### config.mk
export PLATFORM = ihp-sg13g2
export DESIGN_NAME = rf_write_arbiter
export DESIGN_NICKNAME = d
export VERILOG_FILES = /design/src/rtl/rf_write_arbiter.sv
export SDC_FILE = /design/constraint.sdc
export NUM_CORES = 1
export LEC_CHECK = 0
export ABC_AREA = 1
export BUFFER_PORTS_ARGS = -buffer_cell sg13g2_buf_2
export CORE_ASPECT_RATIO = 0.75
export CORE_MARGIN = 20
export CORE_UTILIZATION = 35
export DETAILED_ROUTE_END_ITERATION = 10
export PLACE_DENSITY = 0.67
export SLEW_MARGIN = 10
export SYNTH_ARGS = -nofsm -noshare
export SYNTH_HDL_FRONTEND = slang
export SYNTH_SLANG_ARGS = --single-unit
### constraint.sdc
create_clock -name clock -period 4.2 [get_ports clock]
set_clock_uncertainty 0.2 [all_clocks]
set_input_delay 0.21 -clock clock [delete_from_list [all_inputs] [get_ports clock]]
set_output_delay 0.21 -clock clock [all_outputs]
set_load 0.01 [all_outputs]
### src/rtl/rf_write_arbiter.sv
// Round-robin arbiter sharing the single rf_32 write port among NUM_REQ writeback sources.
// Latency: req sampled at edge N -> ack and write port outputs registered after edge N.
// Backpressure: hold freezes all grants; an unacked req stays pending until granted.
module rf_write_arbiter #(
    parameter int NUM_REQ = 4,
    parameter int ADDR_W  = 5,
    parameter int DATA_W  = 32,
    parameter int DROP_R0 = 0
) (
    input  logic                       clock,
    input  logic                       reset_n,
    input  logic                       hold,
    input  logic [NUM_REQ-1:0]         req,
    input  logic [NUM_REQ*ADDR_W-1:0]  req_addr,
    input  logic [NUM_REQ*DATA_W-1:0]  req_data,
    output logic [NUM_REQ-1:0]         ack,
    output logic                       write_enabled,
    output logic [ADDR_W-1:0]          write_addr,
    output logic [DATA_W-1:0]          write_data,
    output logic [$clog2(NUM_REQ)-1:0] grant_id,
    output logic                       busy
);

    localparam int IDX_W = $clog2(NUM_REQ);

    logic [NUM_REQ-1:0] ack_q, ack_d;
    logic               we_q, we_d;
    logic [ADDR_W-1:0]  addr_q, addr_d;
    logic [DATA_W-1:0]  data_q, data_d;
    logic [IDX_W-1:0]   gid_q, gid_d;
    logic [IDX_W-1:0]   ptr_q, ptr_d;

    logic [NUM_REQ-1:0] eligible;
    logic               found;
    logic [IDX_W-1:0]   winner;
    logic [IDX_W-1:0]   sel;
    int                 idx;

    // A source whose ack is high this cycle has been consumed; ignore its req.
    assign eligible = req & ~ack_q;
    assign busy     = |eligible;

    always_comb begin
        found  = 1'b0;
        winner = '0;
        idx    = 0;
        sel    = '0;
        for (int k = 0; k < NUM_REQ; k++) begin
            idx = int'(ptr_q) + k;
            if (idx >= NUM_REQ) begin
                idx = idx - NUM_REQ;
            end
            sel = IDX_W'(idx);
            if (!found && eligible[sel]) begin
                found  = 1'b1;
                winner = sel;
            end
        end
    end

    always_comb begin
        ack_d  = '0;
        we_d   = 1'b0;
        addr_d = addr_q;
        data_d = data_q;
        gid_d  = gid_q;
        ptr_d  = ptr_q;
        if (!hold && found) begin
            ack_d[winner] = 1'b1;
            gid_d         = winner;
            ptr_d         = (int'(winner) == NUM_REQ - 1) ? '0 : winner + 1'b1;
            addr_d        = req_addr[int'(winner)*ADDR_W +: ADDR_W];
            data_d        = req_data[int'(winner)*DATA_W +: DATA_W];
            // R0 writes are still acked so the source retires, just never reach rf_32.
            we_d          = !((DROP_R0 != 0) && (addr_d == '0));
        end
    end

    always_ff @(posedge clock or negedge reset_n) begin
        if (!reset_n) begin
            ack_q  <= '0;
            we_q   <= 1'b0;
            addr_q <= '0;
            data_q <= '0;
            gid_q  <= '0;
            ptr_q  <= '0;
        end else begin
            ack_q  <= ack_d;
            we_q   <= we_d;
            addr_q <= addr_d;
            data_q <= data_d;
            gid_q  <= gid_d;
            ptr_q  <= ptr_d;
        end
    end

    assign ack           = ack_q;
    assign write_enabled = we_q;
    assign write_addr    = addr_q;
    assign write_data    = data_q;
    assign grant_id      = gid_q;

endmodule

# Word level (Yosys, flattened, before mapping)
# Index checks and enable logic that the tools add are counted.
dict set report totals {
  ff_bits 46
  out_inout_bits 45
  wordCells 65
}
dict set report op_classes {
  shift 2
  order_cmp 10
  addsub 8
  n_reduce_logical 10
  n_bitwise 2
  muxes 25
  n_eq_ne 1
  mul 1
}
# op n
set op_table {}
lappend op_table {{$shiftx 128x8->32} 1}
lappend op_table {{$shiftx 20x6->5} 1}
lappend op_table {{$mux 2} 9}
lappend op_table {{$lt 2x3->1 const B} 5}
lappend op_table {{$mux 1} 10}
lappend op_table {{$ge 3x3->1 const B} 3}
lappend op_table {{$bmux 1 s2} 4}
lappend op_table {{$sub 2x1->2 const B} 4}
lappend op_table {{$add 2x2->3 const B} 2}
lappend op_table {{$logic_and 1x1->1} 5}
lappend op_table {{$mul 2x3->5 const B} 1}
lappend op_table {{$and 4x4->4} 1}
lappend op_table {{$logic_not 1->1} 4}
lappend op_table {{$mux 4} 1}
lappend op_table {{$not 4->4} 1}
lappend op_table {{$reduce_or 4->1} 1}
lappend op_table {{$add 2x1->3 const B} 1}
lappend op_table {{$ge 2x3->1 const B} 1}
lappend op_table {{$add 2x1->2 const B} 1}
lappend op_table {{$demux 1 s2} 1}
lappend op_table {{$eq 2x1->1 const B} 1}
lappend op_table {{$ge 2x1->1 const B} 1}

# Logic depth before layout (Yosys ltp)
# Gate-level depths: netlist of the first run.
dict set report depth {
  word_depth 19
  ltp_mapped 16
}

# Worst setup path before layout of the first run
# No wires, ideal clock.
dict set report synth_path {
  path_type {register to register}
  from {register ptr_q[0]}
  to {register addr_q[3], in the netlist write_addr[3]}
  setup_slack_ns 2.658
  path_stages_with_launch 14
  n_path_buf 3
  setup_time_ns 0.118
  arrival_ns 1.224
  period_less_slack_ns 1.542
  path_cell_list {dfrbpq_1 buf_8 xnor2_1 inv_2 nand2_2 nand2_1 o21ai_1 nand3_1 buf_4 nor2_2 buf_8 a21oi_2 nor2b_1 nor2b_2}
}
dict set report synth_via {
  elab_chain_cells 16
  word_cells_on_any_way 40
  cone_classes {add/sub (7); mul (1); order compare (4); shift (1); mux (20); reduce/logical (7)}
}
# element line
set synth_rtl {}
lappend synth_rtl {{from (decl)} 31} ;# logic [IDX_W-1:0] ptr_q, ptr_d;
lappend synth_rtl {{from (signal assigned)} 93} ;# ptr_q <= ptr_d;
lappend synth_rtl {{branches (longest 16 deep; another with $add 2x1->3)} n/a}
lappend synth_rtl {{to (signal assigned)} 90} ;# addr_q <= addr_d;
lappend synth_rtl {{to (decl)} 28} ;# logic [ADDR_W-1:0] addr_q, addr_d;
# Parallel ways; which one is timed is not known. The select of a mux whose other input is x is not followed.
# A chain may end at the register's enable or synchronous reset.

# Worst setup path in the final report of the first run
dict set report layout_path {
  from {register ptr_q[0]}
  to {register data_q[17], in the netlist write_data[17]}
}
dict set report layout_via {
  elab_chain_cells 15
  word_cells_on_any_way 39
  cone_classes {add/sub (7); order compare (4); shift (1); mux (20); reduce/logical (7)}
}
# element line
set layout_rtl {}
lappend layout_rtl {{branches (longest 15 deep; another with $add 2x1->3)} n/a}
lappend layout_rtl {{to (signal assigned)} 91} ;# data_q <= data_d;
lappend layout_rtl {{to (decl)} 29} ;# logic [DATA_W-1:0] data_q, data_d;
# Parallel ways; which one is timed is not known. The select of a mux whose other input is x is not followed.

==> impl_metrics.tcl, run 1 <==
set metrics [dict create \
    crit_arrival_ns 2.22 \
    timing.final.crit_share_pct 56.2 \
    yosysMostFrequentCell "nand3_1" \
    drtIter0Drc 146 \
    grt_overflow 0 \
    crit_required_ns 4.06 \
    finalHoldViolCount 0 \
    utilization_pct 47.0 \
    cp_slowest_cell "dfrbpq_1" \
    core_area_sq_um 17800 \
    setup_viol 0 \
    io_pins 200 \
    antenna_found_initial 0 \
    grt_usage_pct 8.23 \
    path_max_fanout 8 \
    num-nets-final 873 \
    r2r_slack_ns 1.84 \
    antennaDiodeCount 0 \
    critPathMaxStageDelay_ns 0.30 \
    cts_htree_levels 3 \
    place_ws_ns 1.86 \
    status "completed" \
    synth-seq-cells 46 \
    drt-pass1-iter-count 5 \
    drv_fanout 0 \
    die_y_microns 158 \
    syn_area_sq_um 6480 \
    critPathBufInv 4 \
    period_needed_ns 2.36 \
    cts.sinks 46 \
    synth_nets 645 \
    yosysSeqAreaShare_pct 34.8 \
    tightest_slew_ns 0.385 \
    critical_path.most_common_cell "nand3_1" \
    final.setup.worst_slack_ns 1.84 \
    postCtsSetupBuffers 0 \
    wirelength_microns 19300 \
    crit_path_end_kind "register" \
    cts_resized 0 \
    synth_cells 490 \
    slew_violations 0 \
    vias 3925 \
    gp_congestion 0.622 \
    die_w_microns 197 \
    first_global_vias 4316 \
    ys_warn_count 1 \
    cp-start-kind "register" \
    yosysTopAreaCell "dfrbpq_1" \
    critical_path_class "register to register" \
    clk_pin_slew_ns 0.03 \
    cts_tree "built" \
    drc 0 \
    grt_start_max_net_pins 9 \
    hold_buffers 1 \
    maxCapViolations 0 \
    fillers 1102 \
    vias_per_cell 5.47 \
    place_area_sq_um 8130 \
    synth_cell_types 22 \
    clk_path_buf_depth 2 \
    synthTopCellsByCount "nand3_1 (155), nor2b_1 (58), dfrbpq_1 (46)" \
    post_synth.cell_area_avg_sq_um 13.2 \
    holdCritPathClass "input port to asynchronous set/reset pin" \
    cts_root_buffer "buf_8" \
    num_rows 30 \
    fin_tns_setup_ns 0 \
    design_area_sq_um 8370 \
    num_tap_cells 0 \
    grt_pass1_wl_microns 28900 \
    cp_cell_sequence "xnor2_1 -> nand3_1 -> nand2_2 -> nand3_1 -> nand3_1 -> buf_1 -> buf_1 -> buf_1 -> buf_1 -> nand3_1 -> nand3_1 -> nor2b_1 -> nor2b_2" \
    synth_ff_type "dfrbpq_1" \
    dpl.hpwl_microns 16500 \
    start_util_pct 36.4 \
    antenna_left 0 \
    clk_latency_ns 0.18 \
    grt_setup_unrepaired "false" \
    port_buffers 199 \
    wire_per_inst_microns 26.9 \
    layout-drive-gt1-share_pct 35.5 \
    area_growth_pct 29.1 \
    cts_inserted_buffers 9 \
    fmax_mhz 424 \
    synth_top_area_share_pct 34.8 \
    yosys-top-cells-area "dfrbpq_1 (35%), nand3_1 (22%), nor2b_1 (8.1%)" \
    crit_family "buffers and inverters" \
    dieArea_sq_um 31100 \
    maxSlewHeadroom_pct 84.7 \
]
-- logic make-up after synthesis --
logic type | share of synthesized area (%)
and+or+nand+nor | 49.1
xor gates and xnor gates | 0.224
DFF | 34.8
AOI/OAI and AO/OA | 4.48
buffers and inverters | 11.4
-- state kept, by name, indices dropped and copies added, names as in the netlist --
name and cells:
write_addr 5, write_enabled 1, grant_id 2, ack 4
ptr_q 2, write_data 32
-- cell type report --
cell class                 instances  area [sq um]  area share (%)
multi-input combinational        377          3490            41.7
sequential                        46          2250            26.9
timing repair buffer             256          2230            26.6
clock buffer                       9           212            2.54
inverter                          28           171            2.04
clock inverter                     2          10.9           0.130
-- worst register-to-register path: cells and delay by family, from the launching register on --
kind,cells,stage delay (ns)
buffers and inverters,4,0.76
XOR/XNOR,1,0.24
AND/OR/NAND/NOR,8,0.74
flip-flops,1,0.30
-- layer usage --
layer / vias to the layer above / GRT usage [%] / wire length, microns
Metal4: 2 / 0 / 386
Metal2: 1741 / 19.3 / 9800
Metal1: 2111 / - / -
Metal3: 71 / 14.2 / 9110
Metal5: - / 0 / 5
-- final timing paths --
kind	startpoint	to	depth (start not counted)
max	ptr_q[0]	write_data[17]	13
min	reset_n	write_data[19]	1
max reg2reg	ptr_q[0]	write_data[17]	13
min reg2reg	grant_id[0]	grant_id[0]	2
max in group asynchronous	reset_n	ack[2]	4
min in group clock	grant_id[0]	grant_id[0]	2
-- metrics by stage --
| step | hold slack [ns] | std cells |
|---|---|---|
| final | 0.0841 | 718 |
| after CTS | 0.0720 | 718 |
| after detailed placement | 0.0992 | 706 |
| after floorplan | 0.0863 | 490 |
| after global placement | 0.0966 | 706 |
| after global routing | 0.0730 | 718 |
-- layout by cell type, fill, tap and decap left out, types with 4 or more instances in the layout --
master / instances
buf_2: 199
nand3_1: 155
nor2b_1: 58
buf_1: 56
dfrbpq_1: 46
nand2b_1: 37
nor2_1: 27
inv_1: 26
nand2_1: 26
nor2b_2: 25
nor3_1: 13
a21oi_1: 12
a21oi_2: 10
buf_8: 9
nand2_2: 5
o21ai_1: 4
Power of run 1 is left out: the tool's default activity adds up to more than one toggle a clock period on the data nets, which glitch-free logic cannot reach.
==> run 2: changes to the inputs <==
clock period = 2.5 ns   (was 4.2 ns; I/O delays follow)
==> run 2 against run 1 <==
Worst hold slack lost 0.058 ns. Maximum frequency grew 7.4%. Cell area grew 1.6%. Via count grew 1.4%. Highest routed layer is now Metal4. Setup slack lost 1.5 ns. Register-to-register slack lost 1.5 ns. Wire length grew 3.9%. Utilization grew 0.76 points. Flip-flop and latch count is the same. Global-route usage grew 0.21 points. Critical path depth grew 1. Sequential share of layout area shrank 0.43 points.
==> impl_metrics.tcl, run 2 (same netlist as run 1, synthesis figures left out) <==
set metrics [dict create \
    cts_inserted_buffers 9 \
    largest_register_ff_count 32 \
    cp_cell_sequence "xnor2_1 -> inv_2 -> nand2_2 -> nand2_1 -> a21oi_1 -> nand2_1 -> nand2_2 -> buf_1 -> buf_1 -> buf_1 -> nand3_1 -> nand3_1 -> nor2b_1 -> nor2b_1" \
    critPathMaxStageDelay_ns 0.32 \
    grt_pass1_wl_microns 29400 \
    clk_latency_ns 0.17 \
    drtIter0Drc 141 \
    critical_path.most_common_cell "buf_1" \
    status "completed" \
    cts.sinks 46 \
    r2r_start "ptr_q[0]" \
    num-nets-final 885 \
    worstHoldEndpoint "write_addr[3]" \
    timing.final.crit_share_pct 87.9 \
    multi_input_area_sq_um 3490 \
    layout_common_cells "buf_2 (204), nand3_1 (155), buf_1 (59)" \
    vias_per_cell 5.45 \
    finalHoldViolCount 0 \
    drt-pass1-iter-count 4 \
    setup_viol 0 \
    antennaDiodeCount 0 \
    ff_latch_area_sq_um 2250 \
    cts_htree_levels 3 \
    final_common_cell "buf_2" \
    crit_path_end_kind "register" \
    drv_fanout 0 \
    r2r_cells 14 \
    start_util_pct 36.4 \
    antenna_left 0 \
    dpl.hpwl_microns 17200 \
    maxSlewHeadroom_pct 89.5 \
    grt_setup_unrepaired "false" \
    wirelength_microns 20000 \
    clk_path_buf_depth 2 \
    crit_required_ns 2.35 \
    holdCritPathClass "input port to register" \
    critical_path_class "register to register" \
    fillers 1143 \
    crit_family "simple AND/OR/NAND/NOR gates" \
    cp_slowest_cell "dfrbpq_1" \
    cts_root_buffer "buf_8" \
    layout-drive-gt1-share_pct 36.0 \
    grt_start_max_net_pins 9 \
    cts_tree "built" \
    maxCapViolations 0 \
    num_rows 30 \
    antenna_found_initial 0 \
    first_global_vias 4212 \
    postCtsSetupBuffers 0 \
    critPathBufInv 4 \
    min-delay-start "req_addr[8]" \
    area_growth_pct 31.2 \
    core_area_sq_um 17800 \
    tightest_slew_ns 0.262 \
    path_max_fanout 8 \
    io_pins 200 \
    r2r_slack_ns 0.30 \
    vias 3978 \
    cts_resized 0 \
    hold_buffers 2 \
    wire_per_inst_microns 27.5 \
    fmax_mhz 455 \
    clk_pin_slew_ns 0.03 \
    drc 0 \
    cp-start-kind "register" \
    dieArea_sq_um 31100 \
    die_w_microns 197 \
    fin_tns_setup_ns 0 \
    whs_path_depth 4 \
    gp_congestion 0.625 \
    crit_arrival_ns 2.04 \
    port_buffers 199 \
    die_y_microns 158 \
    period_needed_ns 2.20 \
    grt_usage_pct 8.44 \
    rr_endpoint "write_data[27]" \
    num_tap_cells 0 \
    grt_overflow 0 \
    slew_violations 0 \
]
-- run 2: final cells by class --
type / instances / area share, %
sequential: 46 / 26.5
timing repair buffer: 268 / 27.8
inverter: 28 / 2.01
clock inverter: 2 / 0.128
multi-input combinational: 377 / 41.1
clock buffer: 9 / 2.50
-- run 2: worst register-to-register path, delay by kind of cell, from the launching register on --
kind                      cells  stage delay, ns
and+or+nand+nor               8            0.61
buffers and inverters         4            0.60
DFF                           1            0.32
xor gates and xnor gates      1            0.26
AOI/OAI and AO/OA             1            0.10
-- run 2: how the worst max path moves through the flow --
stage                        start              to  cells past startpoint
after floorplan           ptr_q[0]   write_addr[3]                     13
after global placement    ptr_q[0]  write_data[15]                     12
after detailed placement  ptr_q[0]  write_data[15]                     12
after CTS                 ptr_q[0]  write_data[15]                     12
after global routing      ptr_q[0]  write_data[15]                     12
final                     ptr_q[0]  write_data[27]                     14
-- run 2: metrics by stage --
step	hold WS (ns)	util (%)	instances	instance area, sq um	worst slack [ns]
global placement	0.0919	46.3	717	8250	0.477
global route	0.0186	47.8	730	8500	0.0659
CTS	0.0149	47.8	730	8500	0.333
finish	0.0260	47.8	730	8500	0.304
floorplan	0.00125	-	490	6480	0.958
detailed placement	0.0915	46.3	717	8250	0.355
-- run 2: layer usage --
metal / wire length (microns) / vias up / global-route usage [%]
Metal5: 0 / - / 0
Metal4: 503 / 0 / 0.0740
Metal3: 9500 / 80 / 14.5
Metal2: 10000 / 1764 / 19.8
Metal1: - / 2134 / -
Power of run 2 is left out for the same reason.
==> run 3: changes to the inputs <==
REMOVE_ABC_BUFFERS = 1   (was not set)
==> run 3 against run 2 <==
Die area unchanged. Maximum frequency increased by 0.54%. Flip-flop and latch count unchanged. Critical path depth unchanged. Cell count decreased by 1.4%. Largest cell class unchanged.
==> impl_metrics.tcl, run 3 (same netlist as run 1, synthesis figures left out) <==
set metrics [dict create \
    status "completed" \
    holdCritPathClass "input port to register" \
    clk_path_buf_depth 2 \
    finalHoldViolCount 0 \
    clk_latency_ns 0.17 \
    crit_required_ns 2.35 \
    highest_layer "Metal4" \
    final.setup.worst_slack_ns 0.315 \
    cts_htree_levels 3 \
    place_ws_ns 0.308 \
    start_util_pct 36.4 \
    grt_setup_unrepaired "false" \
    antennaDiodeCount 0 \
    area_growth_pct 29.5 \
    num_rows 30 \
    tightest_slew_ns 0.282 \
    die_y_microns 158 \
    antenna_left 0 \
    cp-start-kind "register" \
    r2r_cells 14 \
    setup_viol 0 \
    layout_common_cells "buf_2 (201), nand3_1 (155), nor2b_1 (58)" \
    wl_metal3_microns 9170 \
    gp_congestion 0.606 \
    drtIter0Drc 151 \
    layout-drive-gt1-share_pct 35.7 \
    dpl.hpwl_microns 16200 \
    die_w_microns 197 \
    grt_start_max_net_pins 9 \
    fmax_mhz 458 \
    cts_resized 0 \
    vias_per_cell 5.54 \
    cts_inserted_buffers 9 \
    r2r_start "ptr_q[0]" \
    path_max_fanout 8 \
    clk_pin_slew_ns 0.03 \
    maxCapViolations 0 \
    port_buffers 199 \
    dieArea_sq_um 31100 \
    crit_path_end_kind "register" \
    core_area_sq_um 17800 \
    grt_pass1_wl_microns 28500 \
    antenna_found_initial 0 \
    whs_path_depth 5 \
    grt_overflow 0 \
    num-nets-final 875 \
    crit_arrival_ns 2.04 \
    rr_endpoint "write_data[19]" \
    final_common_cell "buf_2" \
    metal2_length_microns 9490 \
    hold_buffers 2 \
    worstHoldEndpoint "write_data[11]" \
    drc 0 \
    first_global_vias 4214 \
    vias 3991 \
    wirelength_microns 19100 \
    wire_per_inst_microns 26.5 \
    critical_path_class "register to register" \
    drt-pass1-iter-count 4 \
    cts_tree "built" \
    largest_register_ff_count 32 \
    wl_metal4_microns 417 \
    timing.final.crit_share_pct 87.4 \
    maxSlewHeadroom_pct 88.7 \
    grt_usage_pct 8.11 \
    num_tap_cells 0 \
    cts.sinks 46 \
    cts_root_buffer "buf_8" \
    drv_fanout 0 \
    slew_violations 0 \
    postCtsSetupBuffers 0 \
    min-delay-start "req_data[43]" \
    r2r_slack_ns 0.32 \
    period_needed_ns 2.18 \
    io_pins 200 \
]
==> run 3: changes by cell type in the layout (fill, tap and decap cells not counted) <==
cell,previous run,this run
buf_1,59,55
buf_2,204,201
buf_8,10,9
buf_4,2,0
==> run 3: per-stage QoR <==
step	TNS (ns)	cells	instance area (sq um)	hold WS [ns]	util (%)
after CTS	0	720	8390	0.00700	47.2
final	0	720	8390	0.0244	47.2
after detailed placement	0	707	8140	0.0811	45.7
after global placement	0	707	8140	0.0853	45.7
after floorplan	-39.20	451	5910	0.00125	-
after global routing	0	720	8390	0.0146	47.2
==> run 3: critical path, stage by stage, from the launching register on <==
cell,delay (ns)
dfrbpq_1,0.30
xnor2_1,0.24
inv_2,0.07
nand2_2,0.05
nand2_1,0.09
a21oi_1,0.11
nand2_1,0.08
nand2_2,0.09
buf_1,0.19
buf_1,0.18
buf_1,0.19
nand3_1,0.11
nand3_1,0.07
nor2b_1,0.05
nor2b_2,0.05
==> run 3: area by class of cell <==
type / count / area (sq um)
clock buffer: 9 / 212
inverter: 28 / 171
multi-input combinational: 377 / 3490
clock inverter: 2 / 10.9
fill: 1132 / 9410
sequential: 46 / 2250
timing repair buffer: 258 / 2260
==> run 3: worst max path at each step <==
stage,start,end,depth (start not counted)
6_report,ptr_q[0],write_data[19],14
5_1_grt,ptr_q[0],write_data[26],12
4_1_cts,ptr_q[0],write_data[15],13
3_5_place_dp,ptr_q[0],write_data[22],12
3_3_place_gp,ptr_q[0],write_data[23],14
2_1_floorplan,ptr_q[0],write_addr[4],10
==> run 3: per-layer routing <==
layer	GRT usage (%)	vias up
Metal5	0	-
Metal4	0.133	0
Metal3	13.7	85
Metal2	19.3	1792
Metal1	-	2114
Power of run 3 is left out for the same reason.
